<file path="src/rtl/keypad_scanner_pkg.sv">
// Shared definitions for the keypad scanner and the operand-entry decoder.
// FSM encodings, idle/reset patterns and the key code mapping.
package keypad_scanner_pkg;

    typedef enum logic [1:0] {
        ST_SCAN     = 2'd0,
        ST_DEBOUNCE = 2'd1,
        ST_ACCEPT   = 2'd2,
        ST_HOLD     = 2'd3
    } kp_state_e;

    localparam logic [3:0] ROWS_IDLE = 4'hF;
    localparam logic [3:0] COL_RESET = 4'b1110;

    // Lowest-index active-low row; caller guarantees at least one is low.
    function automatic logic [1:0] low_row(input logic [3:0] rows);
        logic [1:0] r;
        r = 2'd3;
        if (!rows[2]) r = 2'd2;
        if (!rows[1]) r = 2'd1;
        if (!rows[0]) r = 2'd0;
        return r;
    endfunction

    // Key code as seen by the operand-entry decoder.
    function automatic logic [3:0] key_map(input logic [1:0] row,
                                           input logic [1:0] col);
        return {row, col};
    endfunction

    // Active-low one-cold column drive, rotated from the reset pattern.
    function automatic logic [3:0] col_drive(input logic [1:0] col);
        logic [7:0] w;
        w = {COL_RESET, COL_RESET} << col;
        return w[7:4];
    endfunction

endpackage

</file>
<file path="src/rtl/keypad_scanner_sync2.sv">
// Two-flop synchronizer for asynchronous keypad rows.
// Resets to all ones so an idle (pulled-up) keypad is seen at reset.
module sync2 #(
    parameter int W = 4
) (
    input  logic         clk,
    input  logic         rst_n,
    input  logic [W-1:0] d,
    output logic [W-1:0] q
);

    logic [W-1:0] meta_q;
    logic [W-1:0] sync_q;

    // Two-stage capture of the raw inputs.
    always_ff @(posedge clk or negedge rst_n) begin
        if (!rst_n) begin
            meta_q <= '1;
            sync_q <= '1;
        end else begin
            meta_q <= d;
            sync_q <= meta_q;
        end
    end

    assign q = sync_q;

endmodule

</file>
<file path="src/rtl/keypad_scanner.sv">
// 4x4 matrix keypad scanner with debounce and a valid/ready key register.
// Column slots are paced by a clken-gated divider; one key code per press.
module keypad_scanner
    import keypad_scanner_pkg::*;
#(
    parameter int SCAN_DIV       = 1000,
    parameter int DEBOUNCE_SCANS = 8
) (
    input  logic       clkin,
    input  logic       rst,
    input  logic       clken,
    input  logic [3:0] row_in,
    output logic [3:0] col_out,
    output logic [3:0] key_code,
    output logic       key_valid,
    input  logic       key_ready,
    output logic       key_pressed,
    output logic       overflow
);

    localparam int DIV_W = (SCAN_DIV > 1) ? $clog2(SCAN_DIV) : 1;
    localparam int CNT_W = $clog2(DEBOUNCE_SCANS + 1);
    localparam logic [DIV_W-1:0] DIV_MAX = DIV_W'(SCAN_DIV - 1);
    localparam logic [CNT_W-1:0] CNT_MAX = CNT_W'(DEBOUNCE_SCANS);
    localparam logic [CNT_W-1:0] CNT_ONE = CNT_W'(1);

    logic [3:0]       rows_s;
    logic [DIV_W-1:0] div_q, div_d;
    kp_state_e        state_q, state_d;
    logic [1:0]       col_q, col_d;
    logic [1:0]       row_q, row_d;
    logic [CNT_W-1:0] cnt_q, cnt_d;
    logic [3:0]       code_q, code_d;
    logic             valid_q, valid_d;
    logic             pressed_q, pressed_d;
    logic             ovf_q, ovf_d;
    logic             tick;
    logic             xfer;
    logic             idle;
    logic [CNT_W-1:0] cnt_inc;

    sync2 #(.W(4)) u_sync (
        .clk   (clkin),
        .rst_n (rst),
        .d     (row_in),
        .q     (rows_s)
    );

    assign tick    = clken && (div_q == DIV_MAX);
    assign xfer    = valid_q && key_ready;
    assign idle    = (rows_s == ROWS_IDLE);
    assign cnt_inc = cnt_q + CNT_ONE;

    // Column slot divider, frozen while clken is low.
    always_comb begin
        div_d = div_q;
        if (clken) div_d = tick ? '0 : div_q + 1'b1;
    end

    // Scan/debounce FSM next state plus key register updates.
    always_comb begin
        state_d   = state_q;
        col_d     = col_q;
        row_d     = row_q;
        cnt_d     = cnt_q;
        code_d    = code_q;
        valid_d   = valid_q;
        pressed_d = pressed_q;
        ovf_d     = ovf_q;
        if (xfer) valid_d = 1'b0;
        unique case (state_q)
            ST_SCAN: begin
                if (tick) begin
                    if (idle) begin
                        col_d = col_q + 2'd1;
                    end else begin
                        row_d   = low_row(rows_s);
                        cnt_d   = CNT_ONE;
                        state_d = (CNT_ONE == CNT_MAX) ? ST_ACCEPT
                                                       : ST_DEBOUNCE;
                    end
                end
            end
            ST_DEBOUNCE: begin
                if (tick) begin
                    if (!idle && low_row(rows_s) == row_q) begin
                        cnt_d = cnt_inc;
                        if (cnt_inc == CNT_MAX) state_d = ST_ACCEPT;
                    end else begin
                        cnt_d   = '0;
                        col_d   = col_q + 2'd1;
                        state_d = ST_SCAN;
                    end
                end
            end
            ST_ACCEPT: begin
                if (clken) begin
                    pressed_d = 1'b1;
                    cnt_d     = '0;
                    state_d   = ST_HOLD;
                    if (valid_q && !xfer) begin
                        ovf_d = 1'b1;
                    end else begin
                        code_d  = key_map(row_q, col_q);
                        valid_d = 1'b1;
                    end
                end
            end
            ST_HOLD: begin
                if (tick) begin
                    if (idle) begin
                        cnt_d = cnt_inc;
                        if (cnt_inc == CNT_MAX) begin
                            pressed_d = 1'b0;
                            cnt_d     = '0;
                            col_d     = col_q + 2'd1;
                            state_d   = ST_SCAN;
                        end
                    end else begin
                        cnt_d = '0;
                    end
                end
            end
            default: state_d = ST_SCAN;
        endcase
    end

    // State and output registers.
    always_ff @(posedge clkin or negedge rst) begin
        if (!rst) begin
            div_q     <= '0;
            state_q   <= ST_SCAN;
            col_q     <= 2'd0;
            row_q     <= 2'd0;
            cnt_q     <= '0;
            code_q    <= 4'h0;
            valid_q   <= 1'b0;
            pressed_q <= 1'b0;
            ovf_q     <= 1'b0;
        end else begin
            div_q     <= div_d;
            state_q   <= state_d;
            col_q     <= col_d;
            row_q     <= row_d;
            cnt_q     <= cnt_d;
            code_q    <= code_d;
            valid_q   <= valid_d;
            pressed_q <= pressed_d;
            ovf_q     <= ovf_d;
        end
    end

    assign col_out     = col_drive(col_q);
    assign key_code    = code_q;
    assign key_valid   = valid_q;
    assign key_pressed = pressed_q;
    assign overflow    = ovf_q;

endmodule

</file>
<file path="config.mk">
export PLATFORM = asap7
export DESIGN_NAME = keypad_scanner
export DESIGN_NICKNAME = d
export VERILOG_FILES = /design/src/rtl/keypad_scanner_pkg.sv /design/src/rtl/keypad_scanner_sync2.sv /design/src/rtl/keypad_scanner.sv
export SDC_FILE = /design/constraint.sdc
export NUM_CORES = 1
export LEC_CHECK = 0
export BUFFER_PORTS_ARGS = -buffer_cell BUFx2_ASAP7_75t_R
export CAP_MARGIN = 15
export CORE_MARGIN = 1
export CORE_UTILIZATION = 55
export CORNER = BC
export CTS_CLUSTER_DIAMETER = 8
export CTS_CLUSTER_SIZE = 12
export DETAILED_ROUTE_END_ITERATION = 6
export PLACE_DENSITY = 0.79
export SETUP_SLACK_MARGIN = 20.0
export SYNTH_ARGS = -nofsm -noshare
export SYNTH_HDL_FRONTEND = slang
export SYNTH_HIERARCHICAL = 1
export SYNTH_MINIMUM_KEEP_SIZE = 0
export SYNTH_SLANG_ARGS = --single-unit
</file>
<file path="constraint.sdc">
# times in ps, capacitances in fF
create_clock -name clkin -period 325 [get_ports clkin]
set_input_delay 0 -clock clkin [delete_from_list [all_inputs] [get_ports clkin]]
set_output_delay 0 -clock clkin [all_outputs]
set_load 10 [all_outputs]
</file>
# Yosys cells after proc, flatten, opt, wreduce, memory -nomap -nowiden
# Cells that the tools add are included.
# Widths: inputs -> output; s select.
[word_totals]
output_inout_bits = 11
regBits = 35
inputBits = 8
word_cells = 92
[op_classes]
muxes = 42
n_bitwise = 2
shift = 1
n_reduce_logical = 16
addsub = 3
eq_ne = 17
[op_table]
columns = ["op", "n"]
rows = [
  ["$mux 2", 20],
  ["$mux 4", 8],
  ["$ne 2x2->1 const B", 9],
  ["$pmux 4 s4", 1],
  ["$reduce_and 8->1", 2],
  ["$add 10x1->10 const B", 1],
  ["$eq 10x10->1 const B", 1],
  ["$mux 10", 1],
  ["$reduce_and 5->1", 2],
  ["$mux 1", 9],
  ["$reduce_and 3->1", 3],
  ["$eq 4x4->1 const B", 2],
  ["$pmux 2 s4", 1],
  ["$shl 8x2->8 const A", 1],
  ["$pmux 2 s3", 1],
  ["$add 4x1->4 const B", 1],
  ["$eq 2x2->1 const B", 2],
  ["$logic_and 1x1->1", 4],
  ["$ne 3x3->1 const B", 1],
  ["$reduce_bool 3->1", 1],
  ["$add 2x1->2 const B", 1],
  ["$eq 2x1->1 const B", 1],
  ["$eq 2x2->1", 1],
  ["$logic_not 1->1", 2],
  ["other kinds (4)", 5],
]

# Logic depth before layout (Yosys ltp)
# Gate-level depths: netlist of the first run.
[depth]
depth_word = 10
depth_mapped = 7
ltp_nobuf = 7

# Cells and area by module
# Netlist of the first run, hierarchy kept.
[by_module_without_submodules]
columns = ["module", "cells_each", "seq_area_each_um2", "n_inst", "area_each_um2"]
rows = [
  ["keypad_scanner", 143, 10.235, 1, 21.316],
  ["sync2", 17, 3.033, 1, 3.660],
]

# Least setup slack after synthesis of the first run
# No wires, ideal clock.
[synth_path]
path_kind = "register to register"
start = "register div_q[0]"
end = "register div_q[8]"
n_path_buf = 0
slack_ps = 117.4
required_time_ps = 310.5
synth_period_minus_slack_ps = 207.6
path_stages_with_launch = 6
setup_time_ps = 14.5
arrival_ps = 193.1
path_cell_list = "DFFASRHQNx1 > OR3x2 > OR4x1 > OR4x1 > XOR2x2 > AND2x4"
[synth_between]
elab_chain_len = 3
word_cells_on_any_way = 4
cone_classes = "add/sub (1); eq/ne (1); mux (1); reduce/logical (1)"
[synth_lines]
columns = ["element", "line_no", "text"]
rows = [
  ["from (decl)", "keypad_scanner.sv:28", "logic [DIV_W-1:0] div_q, div_d;"],
  ["from (signal assigned)", "keypad_scanner.sv:141", "div_q <= div_d;"],
  ["parallel branches: the longest is 2 deep, another holds $add 10x1->10", "--", ""],
  ["$mux 10 *", "keypad_scanner.sv:57", "if (clken) div_d = tick ? '0 : div_q + 1'b1;"],
]
# Mark *: on every way between the ends.
# A chain may end at the register's enable or synchronous reset.

# Worst setup path after layout of the first run
[layout_path]
start = "register div_q[5]"
end = "register cnt_q[2]"
[layout_between]
elab_chain_len = 4
word_cells_on_any_way = 6
cone_classes = "eq/ne (4); reduce/logical (2)"
[layout_lines]
columns = ["element", "line_no", "text"]
rows = [
  ["$eq 10x10->1 *", "keypad_scanner.sv:49", "assign tick = clken && (div_q == DIV_MAX);"],
  ["$logic_and 1x1->1 *", "keypad_scanner.sv:49", ""],
  ["$ne 2x2->1 (no source line)", "--", ""],
  ["$reduce_and 5->1 (no source line) *", "--", ""],
  ["to (signal assigned)", "keypad_scanner.sv:145", "cnt_q <= cnt_d;"],
  ["to (decl)", "keypad_scanner.sv:32", "logic [CNT_W-1:0] cnt_q, cnt_d;"],
]
# Mark *: on every way between the ends. The rest lies on a longest branch, timed or not.

==> out/qor.yml, run 1 <==
cts_root_buf: "BUFx2"
cp_slowest_cell: "DFFASRHQNx1"
hold_buffers: 25
postLayoutCoreUtil: 0.726
min_period_ps: 226
drt_iter0_drc: 47
grt_max_degree: 28
synth_area_um2: 25.0
routed_wl_um: 408
maxCapViolCount: 0
path_cells: "OR4x1 -> OR3x1 -> AO21x2 -> OR5x1 -> OAI21x1"
finalHoldViolCount: 0
status: "finished, final reports clean"
fmax_ghz: 4.42
gp_congestion: 0.516
crit_path_max_incr_delay_ps: 55
grt_pass1_wl_um: 691
rsz0062_at_grt: "no"
arrival_ps: 253
critical_path_required_ps: 351
totalNegativeSetupSlack_ps: 0
crit_type: "reg -> reg"
cts.clk_slew.worst_paths_ps: 24
die_x_um: 8.74
synth-seq-cells: 35
num_vias: 1669
grt-ovfl-total: 0
layout.nets: 248
ys_warn_count: 33
min_from: "clken"
max_slew_margin: 0.684
area_delta_synth_final_pct: 26.2
hold-worst-slack_ps: 0.614
hp-class: "in -> reg"
synthCells: 160
finClkSkew_ps: 3.61
rr_endpoint: "cnt_q[2]"
setup_viol: 0
ys_types: 29
critPathTopFamily: "simple AND/OR/NAND/NOR gates"
final_antenna_net_count: 0
clk_latency_ps: 38
core_area_um2: 43.4
numCtsBuffers: 5
cp-end-kind: "flop"
worstHoldEndpoint: "div_q[1]"
h-tree-depth: 2
routedWlPerCell_um: 1.41
slew_violations: 0
viasPerCell: 5.78
synth_area_per_cell_um2: 0.156
first_pass_iters: 3
fp.dieH_um: 8.74
hpwl_um: 284
reg2reg_from: "div_q[5]"
row_count: 24
reg2reg_depth: 5
p_per_area_nw_per_um2: 16700
die_area_um2: 76.4
cts_sinks: 35
fin_crit_sh: 0.697
cts.path.max_buffers: 2
cts.repair.resized: 0
grt_usage: 0.0707
place_area_um2: 28.8
fin_area_um2: 31.5
io_pins: 19
drc: 0
start_util: 0.576
cts_setup_buffers: 0
irDropWorstVdd_mv: 3.35
grt_pass1_vias: 1595
power.leakage_nw: 15.3
critical_path_buf_inv_count: 0
drive_above_1_share: 0.353
port_buffers: 18
instances_no_fill: 289
place_inst: 256
fillCellCount: 222
worst_pin_slew_ps: 101
ys_seq_area_frac: 0.531
diodes: 0
path_max_fanout: 10
r2r_setup_slack_ps: 99
critPathLaunchType: "flop"
hold_path_depth: 5
cts_tree: "done"
layout by cell type, fill, tap and decap left out, drive strengths merged, types with 6 or more instances in the layout:
master / count
OR4: 7
AND3: 11
BUF: 50
NAND2: 12
OR3: 9
AO21: 7
AOI21: 6
INV: 27
DFFASRHQN: 35
TIEHI: 35
OA21: 7
OAI21: 7
area by class of cell:
class	count	area, um^2	share of cell area
Clock buffer	7	0.773	0.0245
Clock inverter	1	0.0729	0.00231
Inverter	26	1.39	0.0440
Multi-Input combinational cell	94	9.94	0.316
Sequential cell	35	13.3	0.421
Tap cell	48	1.40	0.0444
Tie cell	35	1.53	0.0486
Timing Repair Buffer	43	3.13	0.0995
kinds of logic (layout without fill, tap and decap cells):
kind of cell | count (synthesis) | in the layout | synth area share
AO/OA/AOI/OAI | 30 | 30 | 0.137
XOR/XNOR | 8 | 8 | 0.0514
buffers and inverters | 29 | 77 | 0.0671
flip-flops | 35 | 35 | 0.531
AND/OR/NAND/NOR | 56 | 56 | 0.210
other | 2 | 35 | 0.00350
worst register-to-register path: stages, from the launching register on:
cell and delay, ps:
DFFASRHQNx1 55, OR4x1 38, OR3x1 44, AO21x2 34
OR5x1 37, OAI21x1 7
power by group:
group          leakage [nW]  internal (W)  total, W  switching (W)
Combinational          10.5     0.0000763  0.000180       0.000104
Sequential             4.10      0.000193  0.000234      0.0000413
Clock                 0.647     0.0000569  0.000111      0.0000545
Total                  15.3      0.000326  0.000525       0.000200
through the flow:
| stage | setup slack (ps) | total power, W |
|---|---|---|
| 6_report | 98.6 | 0.000525 |
| 5_1_grt | 91.8 | 0.000541 |
| 4_1_cts | 99.5 | 0.000526 |
| 3_5_place_dp | 102 | 0.000412 |
| 3_3_place_gp | 106 | 0.000406 |
| 2_1_floorplan | 117 | 0.000380 |
metal layers:
layer  wire length (um)  global-route usage  share of wire  vias to the layer above
M1                    -                   -              -                      653
M2                  140               0.146           0.34                      898
M3                  218               0.151           0.53                      106
M4                   39              0.0252          0.096                       12
M5                   10              0.0230          0.025                        0
M6                    0                   0              0                        0
M7                    0                   0              0                        -
cell usage after synthesis, drive strengths merged:
cell type / number / share of area
OA21: 7 / 0.029
AND2: 3 / 0.013
AO31: 1 / 0.0093
DFFASRHQN: 35 / 0.53
AOI22: 1 / 0.0058
NAND2: 12 / 0.042
OR2: 4 / 0.014
OAI21: 7 / 0.033
BUF: 3 / 0.012
TIEHI: 2 / 0.0035
NOR2: 4 / 0.014
AOI211: 1 / 0.0070
OR5: 2 / 0.0093
INV: 26 / 0.055
OR4: 7 / 0.029
NOR3: 1 / 0.0064
AO21: 7 / 0.025
OR3: 9 / 0.032
AND4: 3 / 0.012
AND3: 11 / 0.039
AOI21: 6 / 0.028
XOR2: 4 / 0.026
XNOR2: 4 / 0.026
registers in the layout, indices dropped and copies added (netlist names):
register,cells
key_code,4
col_q,2
overflow,1
key_pressed,1
div_q,10
row_q,2
key_valid,1
u_sync/meta_q,4
state_q,2
cnt_q,4
u_sync/q,4
worst max path at each step:
stage | from | end | slack, ps | cells after the start
finish | div_q[5] | cnt_q[2] | 99 | 5
global route | div_q[5] | cnt_q[2] | 92 | 5
CTS | div_q[5] | cnt_q[2] | 99 | 5
detailed placement | div_q[5] | cnt_q[2] | 102 | 5
global placement | div_q[5] | cnt_q[2] | 106 | 5
floorplan | div_q[0] | div_q[8] | 117 | 5
No activity file was read; power rests on OpenSTA's default activity.
==> run 2, diff against run 1 <==
clock period = 210 ps   (was 325 ps; I/O delays follow)
==> out/qor.yml, run 2 (synthesized netlist as in run 1, its figures left out) <==
path_cells: "INVx3 -> AND2x4 -> XOR2x2 -> AND4x1 -> AOI22x1 -> OR5x1 -> OAI21x1"
rr_endpoint: "cnt_q[2]"
mostFrequentLayoutCells: "BUFx2 (50), DFFASRHQNx1 (35), TIEHIx1 (35), BUFx3 (22), INVx1 (16)"
pwr-share-comb: 0.439  # +0.096
port_buffers: 18  # unchanged
h-tree-depth: 2  # unchanged
grt_max_degree: 28  # unchanged
hold_path_depth: 5  # unchanged
reg2reg_from: "u_sync/q[1]"
routedWlPerCell_um: 1.41  # about the same
area_delta_synth_final_pct: 33.5
fmax_ghz: 5.03  # +14%
fin_crit_sh: 0.946  # +0.249
row_count: 24  # unchanged
largest_register: "div_q"
p_sw_frac: 0.383  # +0.00328
viasPerCell: 5.82  # +0.83%
diodes: 0  # unchanged
core_area_um2: 43.4  # unchanged
min_period_ps: 199  # -27.7 ps
first_pass_iters: 3  # unchanged
p_clk_frac: 0.139  # -0.073
post-place-ws_ps: 2.21  # -99.7 ps
p_seq_frac: 0.422  # -0.023
layout.nets: 272  # +9.7%
cp-end-kind: "flop"
gp_congestion: 0.496  # -3.9%
largest_reg_flops: 10  # unchanged
cts_sinks: 35  # unchanged
critical_path_required_ps: 233  # -118 ps
place_area_um2: 29.9  # +3.7%
status: "finished, final reports clean"
max_slew_margin: 0.701  # +0.0174
drc: 0  # unchanged
path_max_fanout: 6  # -4
crit_path_max_incr_delay_ps: 48  # -7 ps
worst_pin_slew_ps: 95.5  # -5.58 ps
worstHoldEndpoint: "u_sync/meta_q[1]"
fp.dieH_um: 8.74  # unchanged
cts_tree: "done"
finalHoldViolCount: 0  # unchanged
grt_pass1_vias: 1686  # +5.7%
final_antenna_net_count: 0  # unchanged
worst_slack_ps: 11.3  # -87.3 ps
die_area_um2: 76.4  # unchanged
dr_wl_m4_um: 37  # -5.1%
p_per_area_nw_per_um2: 24300  # +46%
reg2reg_depth: 7  # +2
p_int_w: 0.000500  # +54%
arrival_ps: 222  # -31 ps
m2Wirelength_um: 142  # +1.4%
fillCellCount: 193  # -13%
rsz0062_at_grt: "yes"
routed_wl_um: 439  # +7.6%
grt_usage: 0.0750  # +0.00430
maxCapViolCount: 0  # unchanged
cts.clk_slew.worst_paths_ps: 20  # -3 ps
num_vias: 1811  # +8.5%
numCtsBuffers: 5  # unchanged
irDropWorstVdd_mv: 4.21  # +26%
drive_above_1_share: 0.418  # +0.0656
slew_violations: 0  # unchanged
die_x_um: 8.74  # unchanged
min_from: "row_in[1]"
hp-class: "in -> reg"
cts_root_buf: "BUFx2"
cts.path.max_buffers: 2  # unchanged
hpwl_um: 298  # +4.8%
fin_area_um2: 33.3  # +5.8%
r2r_setup_slack_ps: 11  # -87 ps
cp_slowest_cell: "DFFASRHQNx1"
start_util: 0.576  # unchanged
crit_type: "reg -> reg"
power.leakage_nw: 17.7  # +16%
grt-ovfl-total: 0  # unchanged
setup_viol: 0  # unchanged
m3_wirelength_um: 246  # +13%
final_common_cell: "BUFx2"
drt_iter0_drc: 8  # -83%
io_pins: 19  # unchanged
totalNegativeSetupSlack_ps: 0  # unchanged
finClkSkew_ps: 2.99  # -0.621 ps
postLayoutCoreUtil: 0.768  # +0.0423
clk_latency_ps: 37  # about the same
power.switching_w: 0.000311  # +56%
grt_pass1_wl_um: 730  # +5.6%
critPathLaunchType: "flop"
==> run 2: final cells by class <==
class                   count  area [um^2]  area share
flip-flops and latches     35         13.3       0.398
multi-input cells          94         10.0       0.301
repair buffers             67         5.28       0.158
tie cells                  35         1.53      0.0459
inverters                  26         1.40      0.0420
well taps                  48         1.40      0.0420
clock buffers               6        0.437      0.0131
==> run 2: through the flow <==
step           hold slack [ps]  instances  power [W]
6_report                  7.99        311   0.000811
5_1_grt                   6.64        311   0.000834
2_1_floorplan            -25.8        193   0.000589
4_1_cts                   1.12        307   0.000805
3_5_place_dp              1.11        268   0.000668
3_3_place_gp              1.15        268   0.000660
==> run 2: how the worst max path moves through the flow <==
stage	slack, ps	from	to	cells past startpoint
after floorplan	7	div_q[0]	div_q[8]	5
after global placement	7	u_sync/q[0]	cnt_q[2]	7
after detailed placement	2	u_sync/q[1]	cnt_q[2]	7
after CTS	13	u_sync/q[1]	cnt_q[2]	7
after global routing	7	u_sync/q[1]	cnt_q[2]	7
final	11	u_sync/q[1]	cnt_q[2]	7
==> run 2: per-layer routing <==
metal / share of wire / GRT usage / vias up
M7: 0 / 0 / -
M3: 0.56 / 0.164 / 113
M5: 0.030 / 0.0292 / 0
M4: 0.084 / 0.0257 / 17
M1: - / - / 699
M6: 0 / 0 / 0
M2: 0.32 / 0.147 / 982
==> run 2: worst max-delay path: cells and delay by family, from the launching register on <==
family | cells | cell delay [ps]
compound gates | 2 | 25
simple gates | 3 | 77
buf+inv | 1 | 10
flops | 1 | 48
xor+xnor | 1 | 24
==> run 2: power groups by stage <==
stage / clock network (W) / registers (W) / logic (W)
3_3_place_gp: 0 / 0.000350 / 0.000310
3_5_place_dp: 0 / 0.000353 / 0.000315
6_report: 0.000112 / 0.000342 / 0.000356
5_1_grt: 0.000121 / 0.000346 / 0.000367
2_1_floorplan: 0 / 0.000362 / 0.000227
4_1_cts: 0.000113 / 0.000342 / 0.000350
==> run 2: what timing repair did <==
action	4_1_cts	5_1_grt
setup buffers	8	3
resized for setup	2	0
endpoints found under the setup margin	9	10
pin swaps	12	8
hold buffers	25	1
endpoints found under the hold margin	44	1
==> run 3, diff against run 2 <==
CORE_UTILIZATION = 42   (was 55)
MAX_ROUTING_LAYER = M5   (was not set)
PLACE_DENSITY = 0.64   (was 0.79)
==> out/qor.yml, run 3 (synthesized netlist as in run 1, its figures left out) <==
status: "finished, final reports clean"
finalHoldViolCount: 0  # unchanged
first_pass_iters: 3  # unchanged
slew_violations: 0  # unchanged
start_util: 0.431  # -0.145
cts.clk_slew.worst_paths_ps: 25  # +4 ps
path_max_fanout: 6  # unchanged
min_from: "clken"
worstSetupStartpoint: "u_sync/q[0]"
largest_register: "div_q"
arrival_ps: 223  # +2 ps
final_antenna_net_count: 0  # unchanged
routedWlPerCell_um: 1.22  # -13%
gp_congestion: 0.540  # +8.8%
maxCapViolCount: 0  # unchanged
setup_viol: 0  # unchanged
row_count: 28  # +17%
path_cells: "INVx3 -> AND2x4 -> XOR2x2 -> AND4x2 -> AOI22x1 -> OR5x1 -> OAI21x1"
mostFrequentLayoutCells: "BUFx2 (48), DFFASRHQNx1 (35), TIEHIx1 (35), BUFx3 (17), INVx1 (15)"
numCtsBuffers: 5  # unchanged
h-tree-depth: 2  # unchanged
cts_sinks: 35  # unchanged
diodes: 0  # unchanged
multi_input_area_um2: 10.0  # unchanged
cp_slowest_cell: "DFFASRHQNx1"
worst_pin_slew_ps: 87.5  # -8.03 ps
viasPerCell: 5.27  # -9.5%
die_x_um: 9.71  # +11%
largest_reg_flops: 10  # unchanged
power_w: 0.000865  # +6.8%
max_slew_margin: 0.727  # +0.0251
crit_type: "reg -> reg"
instances_no_fill: 316  # +1.6%
cts.path.max_buffers: 2  # unchanged
drive_above_1_share: 0.415  # -0.00287
hpwl_um: 269  # -9.8%
rsz0062_at_grt: "yes"
num_vias: 1666  # -8.0%
reg2reg_from: "u_sync/q[0]"
critPathLaunchType: "flop"
totalNegativeSetupSlack_ps: 0  # unchanged
io_pins: 19  # unchanged
grt_pass1_vias: 1556  # -7.7%
cts_root_buf: "BUFx2"
crit_path_max_incr_delay_ps: 48  # about the same
port_buffers: 18  # unchanged
cp-end-kind: "flop"
fillCellCount: 333  # +73%
fmax_ghz: 5.01  # -0.45%
grt-ovfl-total: 0  # unchanged
fp.dieH_um: 9.71  # +11%
routed_wl_um: 387  # -12%
fin_crit_sh: 0.950  # +0.00432
irDropWorstVdd_mv: 4.10  # -2.6%
power.leakage_nw: 17.6  # -0.24%
core_area_um2: 58.0  # +34%
drc: 0  # unchanged
postLayoutCoreUtil: 0.580  # -0.189
critical_path_required_ps: 234  # about the same
layout.nets: 267  # -1.8%
min_period_ps: 200  # +0.907 ps
place_inst: 276  # +3.0%
p_per_area_nw_per_um2: 25800  # +5.9%
grt_pass1_wl_um: 659  # -9.7%
final_common_cell: "BUFx2"
die_area_um2: 94.3  # +24%
grt_usage: 0.0692  # -0.00585
drt_iter0_drc: 8  # unchanged
r2r_setup_slack_ps: 10  # about the same
grt_max_degree: 28  # unchanged
hp-class: "in -> reg"
finClkSkew_ps: 3.60  # +0.611 ps
clk_latency_ps: 38  # about the same
area_delta_synth_final_pct: 34.6
seq_area_um2: 13.3  # unchanged
cts_tree: "done"
run 3: worst paths after layout:
kind,endpoint,cells past startpoint
max reg2reg,cnt_q[2],7
max in group asynchronous,div_q[4],5
min reg2reg,u_sync/q[1],1
min,div_q[0],4
min in group asynchronous,u_sync/meta_q[3],5
max,cnt_q[2],7
run 3: routing by layer:
metal | wire length (um) | vias to the layer above | global-route usage
M1 | - | 691 | -
M2 | 156 | 919 | 0.115
M3 | 198 | 45 | 0.106
M4 | 20 | 11 | 0.0207
M5 | 11 | 0 | 0.0176
M6 | 0 | 0 | -
M7 | 0 | - | -
run 3: what timing repair did:
item | CTS | global route
hold buffers | 25 | 0
pin swaps | 10 | 8
endpoints found under the hold margin | 44 | 0
setup buffers | 5 | 2
endpoints found under the setup margin | 14 | 12
gates resized for setup | 1 | 4
run 3: power breakdown:
part	switching, W	internal [W]
registers	0.0000419	0.000298
logic	0.000191	0.000162
clock network	0.0000847	0.0000881
run 3: stage by stage:
stage	setup slack [ps]	hold slack [ps]	instance area, um^2
floorplan	7.45	-25.8	26.4
global placement	5.93	1.07	30.2
detailed placement	4.32	1.11	30.2
CTS	7.95	2.20	33.3
global route	5.68	1.27	33.6
finish	10.4	3.28	33.6
run 3: layout make-up:
class | count | area share
flip-flops and latches | 35 | 0.395
multi-input cells | 94 | 0.298
repair buffers | 62 | 0.145
well taps | 56 | 0.0486
tie cells | 35 | 0.0456
inverters | 26 | 0.0421
clock buffers | 7 | 0.0230
clock inverters | 1 | 0.00217
run 3: critical path: cells and delay by family, from the launching register on:
kind / cells / cell delay [ps]
AO/OA/AOI/OAI: 2 / 23
XOR/XNOR: 1 / 24
buffers and inverters: 1 / 9
flip-flops: 1 / 48
AND/OR/NAND/NOR: 3 / 80
